`config.mk`:
```
export PLATFORM = asap7
export DESIGN_NAME = mips_alu_seq_flat
export DESIGN_NICKNAME = d
export VERILOG_FILES = /design/src/rtl/mips_alu_seq_if.sv /design/src/rtl/mips_alu_seq.sv /design/src/flat_wrapper.sv
export SDC_FILE = /design/constraint.sdc
export NUM_CORES = 1
export LEC_CHECK = 0
export ABC_AREA = 0
export BUFFER_PORTS_ARGS = -buffer_cell BUFx2_ASAP7_75t_R
export CAP_MARGIN = 20
export CELL_PAD_IN_SITES_DETAIL_PLACEMENT = 0
export CELL_PAD_IN_SITES_GLOBAL_PLACEMENT = 1
export CORE_MARGIN = 1
export CORE_UTILIZATION = 49
export CORNER = BC
export CTS_CLUSTER_SIZE = 14
export DETAILED_ROUTE_END_ITERATION = 12
export HOLD_SLACK_MARGIN = 6.0
export PLACE_DENSITY = 0.85
export SLEW_MARGIN = 20
export SYNTH_ARGS = -nofsm -noshare
export SYNTH_HDL_FRONTEND = slang
export SYNTH_SLANG_ARGS = --single-unit
```
`constraint.sdc`:
```
# times in ps, capacitances in fF
create_clock -name clk -period 570 [get_ports clk]
set_input_delay 85.5 -clock clk [delete_from_list [all_inputs] [get_ports clk]]
set_output_delay 85.5 -clock clk [all_outputs]
set_load 2 [all_outputs]
```
`src/rtl/mips_alu_seq_if.sv`:
```
// Handshake/operand bundle between the execute stage and mips_alu_seq.
// master: pipeline side (issues ops, consumes results); slave: the ALU.
interface mips_alu_seq_if #(
  parameter int SIZE = 32
);
  logic            in_valid;
  logic            in_ready;
  logic [3:0]      ALUOp;
  logic [SIZE-1:0] a;
  logic [SIZE-1:0] b;
  logic            out_valid;
  logic            out_ready;
  logic [SIZE-1:0] outCalc;
  logic [SIZE-1:0] hi;
  logic            zero;
  logic            overflow;
  logic            div_zero;

  modport master (
    output in_valid, ALUOp, a, b, out_ready,
    input  in_ready, out_valid, outCalc, hi, zero, overflow, div_zero
  );

  modport slave (
    input  in_valid, ALUOp, a, b, out_ready,
    output in_ready, out_valid, outCalc, hi, zero, overflow, div_zero
  );
endinterface

```
`src/rtl/mips_alu_seq.sv`:
```
// Multi-cycle MIPS execute-stage ALU.
// Single-cycle logic/arith ops complete on the accepting edge; MULT/MULTU run a
// shift-add loop on operand magnitudes, one bit per cycle, into HI/LO.
// Optional feature macro: MIPS_ALU_DIV_EN enables DIV/DIVU (restoring divider).
// Without it DIV/DIVU behave as unknown opcodes and no divider is built.
module mips_alu_seq #(
  parameter int SIZE  = 32,
  parameter int CNT_W = 6
) (
  input logic           clk,
  input logic           rst_n,
  mips_alu_seq_if.slave bus
);

  localparam logic [3:0] OP_AND   = 4'b0000;
  localparam logic [3:0] OP_OR    = 4'b0001;
  localparam logic [3:0] OP_ADD   = 4'b0010;
  localparam logic [3:0] OP_SUB   = 4'b0110;
  localparam logic [3:0] OP_SLT   = 4'b0111;
  localparam logic [3:0] OP_NOR   = 4'b1100;
  localparam logic [3:0] OP_MULT  = 4'b1000;
  localparam logic [3:0] OP_MULTU = 4'b1001;
`ifdef MIPS_ALU_DIV_EN
  localparam logic [3:0] OP_DIV   = 4'b1010;
  localparam logic [3:0] OP_DIVU  = 4'b1011;
`endif

  localparam logic [CNT_W-1:0] CNT_LAST = CNT_W'(SIZE - 1);

  typedef enum logic [1:0] {
    S_IDLE = 2'd0,
    S_BUSY = 2'd1,
    S_DONE = 2'd2
  } state_t;

  state_t            state_q, state_d;
  logic [CNT_W-1:0]  cnt_q, cnt_d;
  logic [SIZE-1:0]   lo_q, lo_d;
  logic [SIZE-1:0]   hi_q, hi_d;
  logic              ovf_q, ovf_d;
  logic              dz_q, dz_d;
  // Iteration datapath: work_q holds {partial product, multiplier} for
  // multiplication or {partial remainder, dividend/quotient} for division.
  logic [2*SIZE-1:0] work_q, work_d;
  logic [SIZE-1:0]   mcand_q, mcand_d;
  logic              neg_lo_q, neg_lo_d;
`ifdef MIPS_ALU_DIV_EN
  logic              neg_hi_q, neg_hi_d;
  logic              is_div_q, is_div_d;
`endif

  // ---------------- single-cycle datapath (from live inputs) ----------------
  logic [SIZE-1:0] sum_w, diff_w;
  logic            add_ovf_w, sub_ovf_w, slt_w;
  logic            op_signed_w;
  logic [SIZE-1:0] a_mag_w, b_mag_w;

  assign sum_w       = bus.a + bus.b;
  assign diff_w      = bus.a - bus.b;
  assign add_ovf_w   = (bus.a[SIZE-1] == bus.b[SIZE-1]) && (sum_w[SIZE-1] != bus.a[SIZE-1]);
  assign sub_ovf_w   = (bus.a[SIZE-1] != bus.b[SIZE-1]) && (diff_w[SIZE-1] != bus.a[SIZE-1]);
  assign slt_w       = $signed(bus.a) < $signed(bus.b);
  // MULT and DIV have opcode bit 0 clear; the unsigned variants have it set.
  assign op_signed_w = ~bus.ALUOp[0];
  // Magnitude of the most negative value is 2**(SIZE-1), which still fits unsigned.
  assign a_mag_w     = (op_signed_w && bus.a[SIZE-1]) ? -bus.a : bus.a;
  assign b_mag_w     = (op_signed_w && bus.b[SIZE-1]) ? -bus.b : bus.b;

  // ---------------- shift-add multiplier step ----------------
  logic [SIZE:0]     mul_sum_w;
  logic [2*SIZE-1:0] mul_next_w, prod_fix_w;

  assign mul_sum_w  = {1'b0, work_q[2*SIZE-1:SIZE]} + {1'b0, mcand_q};
  assign mul_next_w = work_q[0] ? {mul_sum_w, work_q[SIZE-1:1]}
                                : {1'b0, work_q[2*SIZE-1:1]};
  assign prod_fix_w = neg_lo_q ? -mul_next_w : mul_next_w;

`ifdef MIPS_ALU_DIV_EN
  // ---------------- restoring divider step ----------------
  logic [SIZE:0]     rem_sh_w;
  logic [SIZE-1:0]   trial_w;
  logic              q_bit_w;
  logic [2*SIZE-1:0] div_next_w;
  logic [SIZE-1:0]   quo_fix_w, rem_fix_w;

  assign rem_sh_w   = {work_q[2*SIZE-1:SIZE], work_q[SIZE-1]};
  assign q_bit_w    = (rem_sh_w >= {1'b0, mcand_q});
  // Only used when the subtraction fits, so the top bit is known to be zero.
  assign trial_w    = rem_sh_w[SIZE-1:0] - mcand_q;
  assign div_next_w = {(q_bit_w ? trial_w : rem_sh_w[SIZE-1:0]),
                       work_q[SIZE-2:0], q_bit_w};
  assign quo_fix_w  = neg_lo_q ? -div_next_w[SIZE-1:0] : div_next_w[SIZE-1:0];
  assign rem_fix_w  = neg_hi_q ? -div_next_w[2*SIZE-1:SIZE] : div_next_w[2*SIZE-1:SIZE];
`endif

  // Next-state and datapath update; every register holds unless touched below.
  always_comb begin
    state_d  = state_q;
    cnt_d    = cnt_q;
    lo_d     = lo_q;
    hi_d     = hi_q;
    ovf_d    = ovf_q;
    dz_d     = dz_q;
    work_d   = work_q;
    mcand_d  = mcand_q;
    neg_lo_d = neg_lo_q;
`ifdef MIPS_ALU_DIV_EN
    neg_hi_d = neg_hi_q;
    is_div_d = is_div_q;
`endif

    case (state_q)
      S_IDLE: begin
        if (bus.in_valid) begin
          cnt_d   = '0;
          ovf_d   = 1'b0;
          dz_d    = 1'b0;
          state_d = S_DONE;
          case (bus.ALUOp)
            OP_AND: lo_d = bus.a & bus.b;
            OP_OR:  lo_d = bus.a | bus.b;
            OP_NOR: lo_d = ~(bus.a | bus.b);
            OP_ADD: begin
              lo_d  = sum_w;
              ovf_d = add_ovf_w;
            end
            OP_SUB: begin
              lo_d  = diff_w;
              ovf_d = sub_ovf_w;
            end
            OP_SLT: lo_d = {{(SIZE-1){1'b0}}, slt_w};
            OP_MULT, OP_MULTU: begin
              mcand_d  = a_mag_w;
              work_d   = {{SIZE{1'b0}}, b_mag_w};
              neg_lo_d = op_signed_w && (bus.a[SIZE-1] ^ bus.b[SIZE-1]);
`ifdef MIPS_ALU_DIV_EN
              is_div_d = 1'b0;
`endif
              state_d  = S_BUSY;
            end
`ifdef MIPS_ALU_DIV_EN
            OP_DIV, OP_DIVU: begin
              if (bus.b == '0) begin
                // Division by zero skips the loop entirely.
                lo_d = '0;
                hi_d = bus.a;
                dz_d = 1'b1;
              end else begin
                mcand_d  = b_mag_w;
                work_d   = {{SIZE{1'b0}}, a_mag_w};
                neg_lo_d = op_signed_w && (bus.a[SIZE-1] ^ bus.b[SIZE-1]);
                neg_hi_d = op_signed_w && bus.a[SIZE-1];
                is_div_d = 1'b1;
                state_d  = S_BUSY;
              end
            end
`endif
            default: lo_d = '0;
          endcase
        end
      end

      S_BUSY: begin
        cnt_d = cnt_q + CNT_W'(1);
`ifdef MIPS_ALU_DIV_EN
        work_d = is_div_q ? div_next_w : mul_next_w;
`else
        work_d = mul_next_w;
`endif
        if (cnt_q == CNT_LAST) begin
          // Last iteration: apply the result sign and publish HI/LO.
          cnt_d   = '0;
          state_d = S_DONE;
`ifdef MIPS_ALU_DIV_EN
          if (is_div_q) begin
            lo_d = quo_fix_w;
            hi_d = rem_fix_w;
          end else begin
            lo_d = prod_fix_w[SIZE-1:0];
            hi_d = prod_fix_w[2*SIZE-1:SIZE];
          end
`else
          lo_d = prod_fix_w[SIZE-1:0];
          hi_d = prod_fix_w[2*SIZE-1:SIZE];
`endif
        end
      end

      S_DONE: begin
        // No same-cycle re-accept: in_ready is low here, so one bubble per op.
        if (bus.out_ready) state_d = S_IDLE;
      end

      default: state_d = S_IDLE;
    endcase
  end

  // State and datapath registers with synchronous active-low reset.
  always_ff @(posedge clk) begin
    if (!rst_n) begin
      state_q  <= S_IDLE;
      cnt_q    <= '0;
      lo_q     <= '0;
      hi_q     <= '0;
      ovf_q    <= 1'b0;
      dz_q     <= 1'b0;
      work_q   <= '0;
      mcand_q  <= '0;
      neg_lo_q <= 1'b0;
`ifdef MIPS_ALU_DIV_EN
      neg_hi_q <= 1'b0;
      is_div_q <= 1'b0;
`endif
    end else begin
      state_q  <= state_d;
      cnt_q    <= cnt_d;
      lo_q     <= lo_d;
      hi_q     <= hi_d;
      ovf_q    <= ovf_d;
      dz_q     <= dz_d;
      work_q   <= work_d;
      mcand_q  <= mcand_d;
      neg_lo_q <= neg_lo_d;
`ifdef MIPS_ALU_DIV_EN
      neg_hi_q <= neg_hi_d;
      is_div_q <= is_div_d;
`endif
    end
  end

  assign bus.in_ready  = (state_q == S_IDLE);
  assign bus.out_valid = (state_q == S_DONE);
  assign bus.outCalc   = lo_q;
  assign bus.hi        = hi_q;
  assign bus.zero      = (lo_q == '0);
  assign bus.overflow  = ovf_q;
  assign bus.div_zero  = dz_q;

endmodule
```
`src/flat_wrapper.sv`:
```
// flat-port wrapper written by rule: the top's interface ports become plain ports
module mips_alu_seq_flat 
#(
  parameter int SIZE  = 32,
  parameter int CNT_W = 6
)
  (clk, rst_n, bus_in_valid, bus_ALUOp, bus_a, bus_b, bus_out_ready, bus_in_ready, bus_out_valid, bus_outCalc, bus_hi, bus_zero, bus_overflow, bus_div_zero);
  mips_alu_seq_if #(.SIZE(SIZE)) bus_i ();
  input logic clk;
  input logic rst_n;
  input wire logic [$bits(bus_i.in_valid)-1:0] bus_in_valid;
  input wire logic [$bits(bus_i.ALUOp)-1:0] bus_ALUOp;
  input wire logic [$bits(bus_i.a)-1:0] bus_a;
  input wire logic [$bits(bus_i.b)-1:0] bus_b;
  input wire logic [$bits(bus_i.out_ready)-1:0] bus_out_ready;
  output wire logic [$bits(bus_i.in_ready)-1:0] bus_in_ready;
  output wire logic [$bits(bus_i.out_valid)-1:0] bus_out_valid;
  output wire logic [$bits(bus_i.outCalc)-1:0] bus_outCalc;
  output wire logic [$bits(bus_i.hi)-1:0] bus_hi;
  output wire logic [$bits(bus_i.zero)-1:0] bus_zero;
  output wire logic [$bits(bus_i.overflow)-1:0] bus_overflow;
  output wire logic [$bits(bus_i.div_zero)-1:0] bus_div_zero;
  assign bus_i.in_valid = bus_in_valid;
  assign bus_i.ALUOp = bus_ALUOp;
  assign bus_i.a = bus_a;
  assign bus_i.b = bus_b;
  assign bus_i.out_ready = bus_out_ready;
  assign bus_in_ready = bus_i.in_ready;
  assign bus_out_valid = bus_i.out_valid;
  assign bus_outCalc = bus_i.outCalc;
  assign bus_hi = bus_i.hi;
  assign bus_zero = bus_i.zero;
  assign bus_overflow = bus_i.overflow;
  assign bus_div_zero = bus_i.div_zero;
  mips_alu_seq #(.SIZE(SIZE), .CNT_W(CNT_W)) u_core (.clk(clk), .rst_n(rst_n), .bus(bus_i));
endmodule
```
=== Word level (Yosys, flattened, before mapping) ===
Cells that the tools add are included.

* Flip-flop bits (word level): 170
* Input port bits: 72
* Output and inout port bits: 69
* Word-level logic and storage cells: 77

* Add/subtract/negate cells: 7
* Magnitude comparators: 1
* Equality and inequality tests: 19
* Multiplexer cells: 20
* Bitwise operators: 5
* Reduce and logical (&&, ||, !) cells: 17

{| class="wikitable"
|+ Operators with widths
! kind !! count
|-
| $mux W64 || 4
|-
| $pmux W32 S7 || 1
|-
| $mux W32 || 4
|-
| $pmux W64 S2 || 1
|-
| $neg A32 Y32 || 2
|-
| $neg A64 Y64 || 1
|-
| $pmux W32 S2 || 1
|-
| $add A32 B32 Y33 || 1
|-
| $add A32 B32 Y32 || 1
|-
| $and A32 B32 Y32 || 1
|-
| $logic_not A32 Y1 || 1
|-
| $lt A32 B32 Y1 || 1
|-
| $not A32 Y32 || 1
|-
| $or A32 B32 Y32 || 1
|-
| $sub A32 B32 Y32 || 1
|-
| $eq A4 B4 Y1 const B || 3
|-
| $mux W6 || 2
|-
| $pmux W6 S2 || 1
|-
| $reduce_and A3 Y1 || 3
|-
| $eq A4 B3 Y1 const B || 2
|-
| $mux W2 || 4
|-
| $add A6 B1 Y6 const B || 1
|-
| $eq A6 B5 Y1 const B || 1
|-
| $ne A2 B2 Y1 const B || 3
|-
| 18 further kinds || 27
|}

=== Depth between registers and ports, before layout ===
Gate-level depths: netlist of the first run.

* Depth after elaboration: 6
* Mapped depth: 16
* Depth with buffers taken out: 14

=== Worst setup path before layout of the first run ===
Ideal clock, no wire load.

* Path kind: input to register
* Start point: input bus_a[3]
* End point: register u_core.mcand_q[30]
* Setup time: 10.1 ps
* Data arrival time: 449.1 ps
* Required time: 559.9 ps
* Path slack: 110.8 ps
* Stages: 14
* Path buffers: 2
* Cells stage by stage: BUFx3 OR5x1 OR4x1 OR5x1 OR5x1 OR3x1 OR2x2 BUFx6f OR3x1 OR3x1 OR2x2 AND2x2 XNOR2x1 OA211x2

* Word-level cells in the longest chain between the ends: 2

{| class="wikitable"
|+ RTL lines
! item !! line !! RTL
|-
| from (decl) || flat_wrapper.sv:13 || <nowiki>input wire logic [$bits(bus_i.a)-1:0] bus_a;</nowiki>
|-
| $neg A32 Y32 || mips_alu_seq.sv:66 || <nowiki>assign a_mag_w = (op_signed_w && bus.a[SIZE-1]) ? -bus.a : bus.a;</nowiki>
|-
| $mux W32 || mips_alu_seq.sv:66 ||
|-
| to (signal assigned) || mips_alu_seq.sv:222 || <nowiki>mcand_q <= mcand_d;</nowiki>
|-
| to (decl) || mips_alu_seq.sv:45 || <nowiki>logic [SIZE-1:0] mcand_q, mcand_d;</nowiki>
|}

Every way passes these cells.
A chain may end at the register's enable or synchronous reset.

=== Worst setup path in the final report of the first run ===
* Start point: register u_core.work_q[1]
* End point: register u_core.hi_q[26] (netlist: u_core.bus.hi[26])

* Word-level cells in the longest chain between the ends: 3

{| class="wikitable"
|+ RTL lines
! item !! line !! RTL
|-
| from (decl) || mips_alu_seq.sv:44 || <nowiki>logic [2*SIZE-1:0] work_q, work_d;</nowiki>
|-
| from (signal assigned) || mips_alu_seq.sv:221 || <nowiki>work_q <= work_d;</nowiki>
|-
| $mux W64 || mips_alu_seq.sv:74 || <nowiki>assign mul_next_w = work_q[0] ? {mul_sum_w, work_q[SIZE-1:1]}</nowiki>
|-
| $neg A64 Y64 || mips_alu_seq.sv:76 || <nowiki>assign prod_fix_w = neg_lo_q ? -mul_next_w : mul_next_w;</nowiki>
|-
| $mux W64 || mips_alu_seq.sv:76 ||
|-
| to (signal assigned) || mips_alu_seq.sv:218 || <nowiki>hi_q <= hi_d;</nowiki>
|-
| to (decl) || mips_alu_seq.sv:39 || <nowiki>logic [SIZE-1:0] hi_q, hi_d;</nowiki>
|}

Every way passes these cells.

==> results of run 1 <==
## placed cells by master, fill, tap and decap left out, drive strengths merged, types with 3 or more instances in the layout
master / n
INV: 228
BUF: 182
AND2: 176
DFFHQN: 170
OA21: 167
AO21: 162
NAND2: 155
OA211: 154
XNOR2: 151
AND3: 114
OR3: 113
NOR2: 104
XOR2: 71
AO221: 65
MAJ: 63
OR2: 56
AND4: 53
AOI21: 51
OAI21: 48
AOI211: 44
AO32: 39
OAI22: 31
OR4: 30
AND5: 18
AO211: 13
NOR3: 12
OR5: 11
OA31: 9
AOI22: 8
AO22: 7
AOI221: 7
NAND3: 6
AO31: 5
AO222: 3
OA22: 3
CKINVDC: 3
## per-stage QoR
step / utilization [%] / total power, mW / worst slack, ps
floorplan: - / 0.9641 / 110.8
global placement: 49.69 / 1.026 / 88.43
CTS: 51.09 / 1.583 / 119.9
detailed placement: 49.73 / 1.031 / 86.14
finish: 51.27 / 1.588 / 114.8
global route: 51.27 / 1.620 / 109.1
## sequential cells by signal, summed over array words and instances (netlist names)
| signal | flops |
|---|---|
| u_core.mcand_q | 32 |
| u_core.work_q | 64 |
| u_core.neg_lo_q | 1 |
| u_core.bus.overflow | 1 |
| u_core.bus.outCalc | 32 |
| u_core.bus.hi | 32 |
| u_core.cnt_q | 6 |
| u_core.state_q | 2 |
## logic make-up (layout without fill, tap and decap cells)
group                    Yosys count  in the layout  share of synthesized area, %
AO/OA/AOI/OAI                    819            819                         33.09
XOR/XNOR                         222            222                         12.00
adder cells (fa/ha/maj)           65             65                         2.921
buffers and inverters            456            413                         9.049
flip-flops                       170            170                         16.69
other                              1              1                       0.01473
AND/OR/NAND/NOR                  848            848                         26.24
## report_power, final
part | leakage (nW) | internal, mW | switching [mW]
clock | 7.36 | 0.346 | 0.218
sequential | 27.9 | 0.479 | 0.0283
combinational | 179 | 0.249 | 0.268
## cell type report
cell class | instances | share of cell area [%]
inverter | 223 | 3.186
tap | 180 | 1.715
tie | 1 | 0.01429
clock inverter | 8 | 0.4811
clock buffer | 23 | 2.181
multi-input combinational | 1954 | 72.05
sequential | 170 | 16.20
timing repair buffer | 159 | 4.177
## worst max-delay path: stages (launching register included)
cell,delay [ps]
DFFHQNx1,57
AND5x1,44
AND4x2,38
AND5x2,40
AND5x2,36
AND2x2,20
AND5x1,33
AND4x1,43
OA211x2,36
OA211x2,29
OA21x2,19
XOR2x2,24
AO21x1,13
## how the worst max path moves through the flow
stage / from / to / depth (start not counted)
3_5_place_dp: bus_a[4] / u_core.mcand_q[30] / 13
6_report: u_core.work_q[1] / u_core.bus.hi[26] / 12
2_1_floorplan: bus_a[3] / u_core.mcand_q[30] / 14
4_1_cts: u_core.work_q[1] / u_core.bus.hi[26] / 12
5_1_grt: u_core.work_q[1] / u_core.bus.hi[26] / 12
3_3_place_gp: bus_a[4] / u_core.mcand_q[30] / 13
## routing by layer
metal / wire, microns / vias to the layer above / GRT usage (%) / part of all wire (%)
M1: - / 9070 / - / -
M2: 2815 / 13456 / 29.88 / 36
M3: 4003 / 1694 / 27.76 / 51
M4: 846 / 173 / 2.290 / 11
M5: 188 / 2 / 2.405 / 2.4
M6: 1 / 0 / 0 / 0.013
M7: 0 / - / 0 / 0
==> results.cfg, run 1 <==
[status]
outcome = finished clean

[global_route]
grt.total_usage_pct = 12.93
grt_pass1_vias = 21408
grt_overflow_total = 0
grt_pass1_wl_microns = 11710
grt_max_degree = 69

[routing]
via_count = 24395
drt-initial-drc-count = 656
wl_microns = 7855
drtAntennaViolNets = 0
post-route-drc-count = 0
firstDrtPassIters = 5
wl_per_cell_microns = 2.890
avgViaCountPerCell = 8.975

[power_and_ir_drop]
power.leakage_nw = 213.9
power_density_mw_per_mm2 = 5189
peakVddDrop_uv = 3473

[layout]
drive_gt1_share_pct = 42.04
layout.cell_area.non_filler_sq_um = 306.1
seqCellArea_sq_um = 49.59
instances_no_fill = 2718
syn2layout_area_growth_pct = 3.078
multi_input_area_sq_um = 220.5
fillCellCount = 3134
diodes = 0
nNetsFinal = 2600

[logic_synthesis]
yosys.area.top_type = DFFHQNx1
netlist_top_cells_count = BUFx2 (229), INVx1 (223), AND2x2 (176), DFFHQNx1 (170), OA21x2 (167)
syn_nets = 2655
async_flop_share_pct = 0
yosysMostFrequentCell = BUFx2
ys_ff_latch = 170
synth_cells = 2581
syn_avg_cell_area_sq_um = 0.1151
yosysTopAreaCellShare_pct = 16.69
yosysSeqAreaShare_pct = 16.69
syn_area_sq_um = 297.0
synth.area.top_cells = DFFHQNx1 (17%), XNOR2x2 (8.1%), OA211x2 (6.0%), OA21x2 (5.7%), BUFx2 (5.6%)
synth_cell_types = 46
synth_top_flop_cell = DFFHQNx1
yosysWarnings = 1

[timing]
finalCriticalPeriod_ps = 455.2
hold_viol_final = 0
hold_ws_ps = 45.67
period_share_pct = 79.87
rsz0062_at_grt = no
slew_violations = 0
timing.setup.tns_ps = 0
finalSetupViolations = 0
max_freq_ghz = 2.197
finalClockSkew_ps = 6.257
worst_pin_slew_ps = 190.3
slew_headroom_pct = 40.55

[placed_design]
dpl.hpwl_microns = 6033
dp.cells = 2683
post_dp_cell_area_sq_um = 296.9
io_buffer_count = 139
gp_congestion = 0.6126

[min_path]
holdPathEnd = u_core.state_q[1]
hold_path_depth = 3
min_from = bus_out_ready
min_path_type = input pin to flop

[clock_network]
numCtsBuffers = 17
cts_buffer_depth = 2
path_clk_slew_ps = 11
cts-resized-gates = 0
h-tree-depth = 4
cts-root-buf = BUFx8
cts_tree = done
post-cts-setup-buffers = 0
clock_latency_ps = 63
cts_hold_buf = 0
cts_sinks = 170

[critical_path]
end_kind = flop
rrSetupSlack_ps = 115
rr_worst_depth = 12
startpoint_type = flop
setup.worst_path.class = flop to flop
timing.rr.end = u_core.bus.hi[26]
worstPathArrival_ps = 506
path_max_fanout = 8
r2r_start = u_core.work_q[1]
required_ps = 621

[floorplanning]
fp.dieH_microns = 26.62
rows = 90
start_util_pct = 49.74
ioPinCount = 141
die_x_microns = 26.62
core_area_sq_um = 597.1
dieArea_sq_um = 708.5

[flow_run]
cap_violations = 0
No activity file was read; power rests on OpenSTA's default activity.
==> run 2: changes to the inputs <==
Settings changed: ABC_AREA 0 to 1, CORE_UTILIZATION 49 to 48, PLACE_DENSITY 0.85 to 0.84.
Clock period 570 ps to 444 ps, I/O delays scaled along.
==> run 2 against run 1 <==
Against the previous run: worst setup slack lost 54 ps; sequential cell count is the same; die area grew 3.6%; sequential share of layout area shrank 0.66 points; via count grew 0.37%; sequential power grew 27%; first-iteration DRC count shrank 33%; cell count grew 14%; count of clock-buffer cells in the layout shrank 2; clock skew grew 0.77 ps; critical path depth grew 6; critical endpoint is now u_core.bus.hi[25].
==> results.cfg, run 2 <==
[routing]
firstDrtPassIters = 5
wl_per_cell_microns = 2.654
avgViaCountPerCell = 7.919
wl_microns = 8205
drt-initial-drc-count = 438
post-route-drc-count = 0
via_count = 24485
drtAntennaViolNets = 0

[logic_synthesis]
ys_ff_latch = 170
yosysMostFrequentCell = INVx1
yosysTopAreaCellShare_pct = 16.40
syn_avg_cell_area_sq_um = 0.1067
syn_area_sq_um = 302.3
synth_top_flop_cell = DFFHQNx1
synth_cell_types = 44
yosysWarnings = 1
synth.area.top_cells = DFFHQNx1 (16%), NOR2x1 (9.5%), AOI21x1 (9.1%), XOR2x2 (8.8%), AO21x1 (8.1%)
async_flop_share_pct = 0
yosys.area.top_type = DFFHQNx1
synth_cells = 2832
syn_nets = 2906
yosysSeqAreaShare_pct = 16.40
netlist_top_cells_count = INVx1 (420), NOR2x1 (329), AO21x1 (281), NAND2x1 (238), AOI21x1 (236)

[timing]
max_freq_ghz = 2.612
finalSetupViolations = 0
period_share_pct = 86.22
slew_headroom_pct = 30.33
worst_pin_slew_ps = 222.9
slew_violations = 0
finalCriticalPeriod_ps = 382.8
fin_ws_ps = 61.18
hold_viol_final = 0
finalClockSkew_ps = 7.031
rsz0062_at_grt = no
timing.setup.tns_ps = 0

[floorplanning]
rows = 92
core_area_sq_um = 622.4
ioPinCount = 141
start_util_pct = 48.57
fp.dieH_microns = 27.10
die_x_microns = 27.10
dieArea_sq_um = 734.1

[layout]
layout.cells.most_common = INVx1
final_cell_mix = INVx1 (417), NOR2x1 (329), AO21x1 (280)
seqCellArea_sq_um = 49.57
drive_gt1_share_pct = 28.89
top_register = u_core.work_q
multi_input_area_sq_um = 224.1
layout.cell_area.non_filler_sq_um = 319.0
diodes = 0
syn2layout_area_growth_pct = 5.537
largest_register_ffs = 64
fillCellCount = 3316
nNetsFinal = 2969

[clock_network]
cts_tree = done
cts-resized-gates = 0
h-tree-depth = 4
path_clk_slew_ps = 13
cts-root-buf = BUFx8
post-cts-setup-buffers = 0
numCtsBuffers = 17
cts_sinks = 170
cts_hold_buf = 0
clock_latency_ps = 64
cts_buffer_depth = 2

[critical_path]
crit_top_cell = INVx1
required_ps = 490
setup.worst_path.start = u_core.work_q[33]
startpoint_type = flop
cp_slowest_cell = DFFHQNx1
path_cells = INVx1 > FAx1 > INVx1 > NAND2x1 > OAI21x1 > AOI21x1 > XOR2x2 > OAI21x1 > NOR2x1 > INVx1 > OAI21x1 > NAND2x2 > NOR2x2 > NAND2x2 > INVx1 > NAND2x1 > XNOR2x2 > AOI21x1
setup.worst_path.class = flop to flop
crit_buf_inv = 4
cp_num_cells = 18
critPathTopFamily = simple AND/OR/NAND/NOR gates
path_max_fanout = 5
rr_worst_depth = 18
worstPathArrival_ps = 429
r2r_start = u_core.work_q[33]
slowest_delay_ps = 45
end_kind = flop

[global_route]
grt_pass1_vias = 22166
grt_overflow_total = 0
grt.total_usage_pct = 13.28
grt_max_degree = 67
grt_pass1_wl_microns = 12220

[power_and_ir_drop]
power.leakage_nw = 217.2
clockPowerShare_pct = 33.6
p_sw_mw = 0.7486
pwr-share-comb_pct = 35.7
p_sw_share_pct = 35.61
power_density_mw_per_mm2 = 6589
power_frac_seq_pct = 30.7
internal-power_mw = 1.353
peakVddDrop_uv = 4124

[min_path]
min_from = bus_a[28]
min_path_type = input pin to flop
hold_path_depth = 3

[placed_design]
dp_slack_ps = 71.25
dpl.hpwl_microns = 6731
gp_congestion = 0.6641
post_dp_cell_area_sq_um = 310.9
io_buffer_count = 139

[status]
outcome = finished clean

[flow_run]
cap_violations = 0
[run 2: cell types whose count changed in the layout (fill, tap and decap cells not counted), sizes merged, moves of 99 or more]
| cell | change |
|---|---|
| OAI21 | +139 |
| AOI21 | +185 |
| NOR2 | +234 |
| OR3 | -109 |
| XOR2 | +99 |
| AO21 | +119 |
| INV | +204 |
| XNOR2 | -117 |
| OA211 | -147 |
[run 2: power groups by stage]
| stage | Clock (mW) | Combinational, mW | Sequential [mW] |
|---|---|---|---|
| floorplan | 0 | 0.626 | 0.656 |
| CTS | 0.710 | 0.745 | 0.646 |
| global placement | 0 | 0.738 | 0.663 |
| finish | 0.706 | 0.750 | 0.646 |
| detailed placement | 0 | 0.742 | 0.663 |
| global route | 0.729 | 0.775 | 0.647 |
[run 2: per-stage QoR]
stage | hold WS (ps) | cells | utilization (%) | power (mW)
global route | 22.39 | 3092 | 51.26 | 2.151
floorplan | 36.81 | 2832 | - | 1.282
global placement | 38.09 | 3060 | 49.95 | 1.401
CTS | 20.57 | 3092 | 51.26 | 2.100
detailed placement | 37.94 | 3060 | 49.95 | 1.405
finish | 24.67 | 3092 | 51.26 | 2.102
[run 2: cell type report]
cell class,count,area share [%]
clock inverters,11,0.6398
inverters,425,5.868
tie cells,1,0.01371
repair buffers,170,4.081
well taps,184,1.682
flip-flops and latches,170,15.54
multi-input cells,2110,70.26
clock buffers,21,1.919
[run 2: cells by family after synthesis]
| kind of cell | Yosys count | share of synthesized area (%) |
|---|---|---|
| xor+xnor | 204 | 10.84 |
| simple gates | 942 | 28.81 |
| compound gates | 951 | 33.87 |
| fa+ha+maj | 13 | 0.6126 |
| other cells | 1 | 0.01447 |
| flops | 170 | 16.40 |
| buf+inv | 551 | 9.444 |
[run 2: worst paths after layout]
check / endpoint / slack (ps)
setup / recovery: u_core.bus.hi[25] / 61
hold / removal: u_core.mcand_q[28] / 25
setup reg to reg: u_core.bus.hi[25] / 61
hold reg to reg: u_core.cnt_q[5] / 39
[run 2: routing by layer]
metal	track usage (%)	vias to the layer above	wire [microns]
M4	2.035	173	707
M2	29.19	13491	2942
M3	29.21	1468	4264
M1	-	9351	-
M6	0	0	0
M5	3.409	2	290
M7	0	-	0
[run 2: tightest hold or removal path, cell delays in order]
cell,delay [ps]
BUFx2,15
AOI21x1,10
AOI21x1,7
==> run 3: changes to the inputs <==
Settings changed: BUFFER_PORTS_ARGS -buffer_cell BUFx2_ASAP7_75t_R to default, CORE_UTILIZATION 48 to 50, DONT_BUFFER_PORTS from default to 1.
==> run 3 against run 2 <==
Against the previous run: cell area shrank 3.0%; count of clock-buffer cells in the layout up 1; critical path type unchanged; non-clock buffer count fell by 142; clock power is 11% higher; die area decreased by 3.7%; largest power group is now the clock network.
==> results.cfg, run 3 (synthesis gave the netlist of run 2 again) <==
[global_route]
grt_pass1_vias = 21541
grt.total_usage_pct = 13.56
grt_max_degree = 78
grt_overflow_total = 0
grt_pass1_wl_microns = 12000

[floorplanning]
fp.dieH_microns = 26.59
ioPinCount = 141
start_util_pct = 50.74
core_area_sq_um = 595.7
dieArea_sq_um = 706.9
rows = 90
die_x_microns = 26.59

[timing]
max_freq_ghz = 2.632
hold_viol_final = 0
timing.setup.tns_ps = 0
worst_pin_slew_ps = 184.8
rsz0062_at_grt = no
slew_headroom_pct = 42.26
finalClockSkew_ps = 11.00
period_share_pct = 85.57
finalSetupViolations = 0
slew_violations = 0
finalCriticalPeriod_ps = 379.9

[clock_network]
cts-root-buf = BUFx8
numCtsBuffers = 17
cts_hold_buf = 2
cts_buffer_depth = 2
clock_latency_ps = 67
cts_tree = done
cts-resized-gates = 0
post-cts-setup-buffers = 0
cts_sinks = 170
h-tree-depth = 4
path_clk_slew_ps = 15

[layout]
fillCellCount = 3220
largest_register_ffs = 64
layout.cell_area.non_filler_sq_um = 309.4
layout.cells.most_common = INVx1
nNetsFinal = 2827
top_register = u_core.work_q
syn2layout_area_growth_pct = 2.344
drive_gt1_share_pct = 25.18
final_cell_mix = INVx1 (417), NOR2x1 (329), AO21x1 (280)
diodes = 0

[power_and_ir_drop]
power.leakage_nw = 211.1
internal-power_mw = 1.413
p_sw_mw = 0.7155
power_frac_seq_pct = 30.4
p_sw_share_pct = 33.62
pwr-share-comb_pct = 32.6
clockPowerShare_pct = 37.0
power_density_mw_per_mm2 = 6880
peakVddDrop_uv = 3677

[flow_run]
cap_violations = 0

[critical_path]
r2r_start = u_core.work_q[33]
end_kind = flop
path_max_fanout = 5
startpoint_type = flop
timing.rr.end = u_core.bus.hi[25]
required_ps = 495
worstPathArrival_ps = 431
rr_worst_depth = 18
rrSetupSlack_ps = 64
setup.worst_path.class = flop to flop

[placed_design]
post_dp_cell_area_sq_um = 300.2
dpl.hpwl_microns = 6579
io_buffer_count = 0
gp_congestion = 0.6311

[routing]
wl_microns = 8096
drt-initial-drc-count = 483
via_count = 24009
avgViaCountPerCell = 8.155
wl_per_cell_microns = 2.750
drtAntennaViolNets = 0
firstDrtPassIters = 4
post-route-drc-count = 0

[min_path]
hold_path_depth = 3
holdPathEnd = u_core.mcand_q[29]
min_from = bus_a[29]
min_path_type = input pin to flop

[status]
outcome = finished clean
run 3: changes by cell type in the layout (fill, tap and decap cells not counted):
cell and delta:
CKINVDCx6p67 -1, BUFx24 +3, BUFx3 -5, INVx8 -1, BUFx2 -139, INVx3 -3, CKINVDCx8 +1, INVx6 +1
run 3: worst max path at each step:
stage | slack [ps] | cells past startpoint | to | from
after floorplan | 97 | 18 | u_core.bus.hi[25] | u_core.work_q[33]
after global placement | 74 | 16 | u_core.bus.hi[28] | u_core.work_q[33]
after detailed placement | 66 | 16 | u_core.bus.hi[28] | u_core.work_q[33]
after CTS | 66 | 15 | u_core.bus.hi[20] | u_core.work_q[33]
after global routing | 50 | 18 | u_core.bus.hi[25] | u_core.work_q[33]
final | 64 | 18 | u_core.bus.hi[25] | u_core.work_q[33]
run 3: cell type report:
type	count	area, sq um	share of cell area, %
multi-input combinational	2110	224.1	72.45
sequential	170	49.57	16.02
inverter	425	18.72	6.051
clock buffer	22	7.290	2.356
tap	180	5.249	1.697
timing repair buffer	28	2.595	0.8389
clock inverter	8	1.764	0.5702
tie	1	0.04374	0.01414
run 3: per-layer routing:
metal | vias to the layer above | wire, microns | track usage (%)
M1 | 9065 | - | -
M4 | 216 | 805 | 2.635
M5 | 4 | 365 | 3.861
M7 | - | 0 | 0
M3 | 1548 | 4084 | 29.11
M6 | 0 | 1 | 0
M2 | 13176 | 2840 | 29.85
run 3: metrics by stage:
stage                     hold WS (ps)  setup WS [ps]  total power [mW]  cells  util [%]
after floorplan                  36.81          97.10             1.282   2832         -
after global placement           38.00          74.36             1.346   2912     50.39
after detailed placement         38.77          65.98             1.350   2912     50.39
after CTS                        6.575          66.17             2.124   2944     51.93
after global routing             6.762          50.17             2.170   2944     51.93
final                            7.033          64.07             2.128   2944     51.93
run 3: worst max-delay path: stages (launching register included):
cell and delay [ps]:
DFFHQNx1 45, INVx1 19, FAx1 32, INVx1 29
NAND2x1 18, OAI21x1 15, AOI21x1 16, XOR2x2 23
OAI21x1 16, INVx1 17, NAND2x1 14, OAI21x1 11
NAND2x2 21, NOR2x2 18, NAND2x2 17, INVx1 9
NAND2x1 11, XNOR2x2 26, AOI21x1 8
run 3: power by group through the flow:
stage	combinational, mW	clock (mW)	sequential (mW)
after floorplan	0.626	0	0.656
after global placement	0.682	0	0.664
after detailed placement	0.686	0	0.664
after CTS	0.688	0.788	0.647
after global routing	0.717	0.805	0.648
final	0.695	0.787	0.647
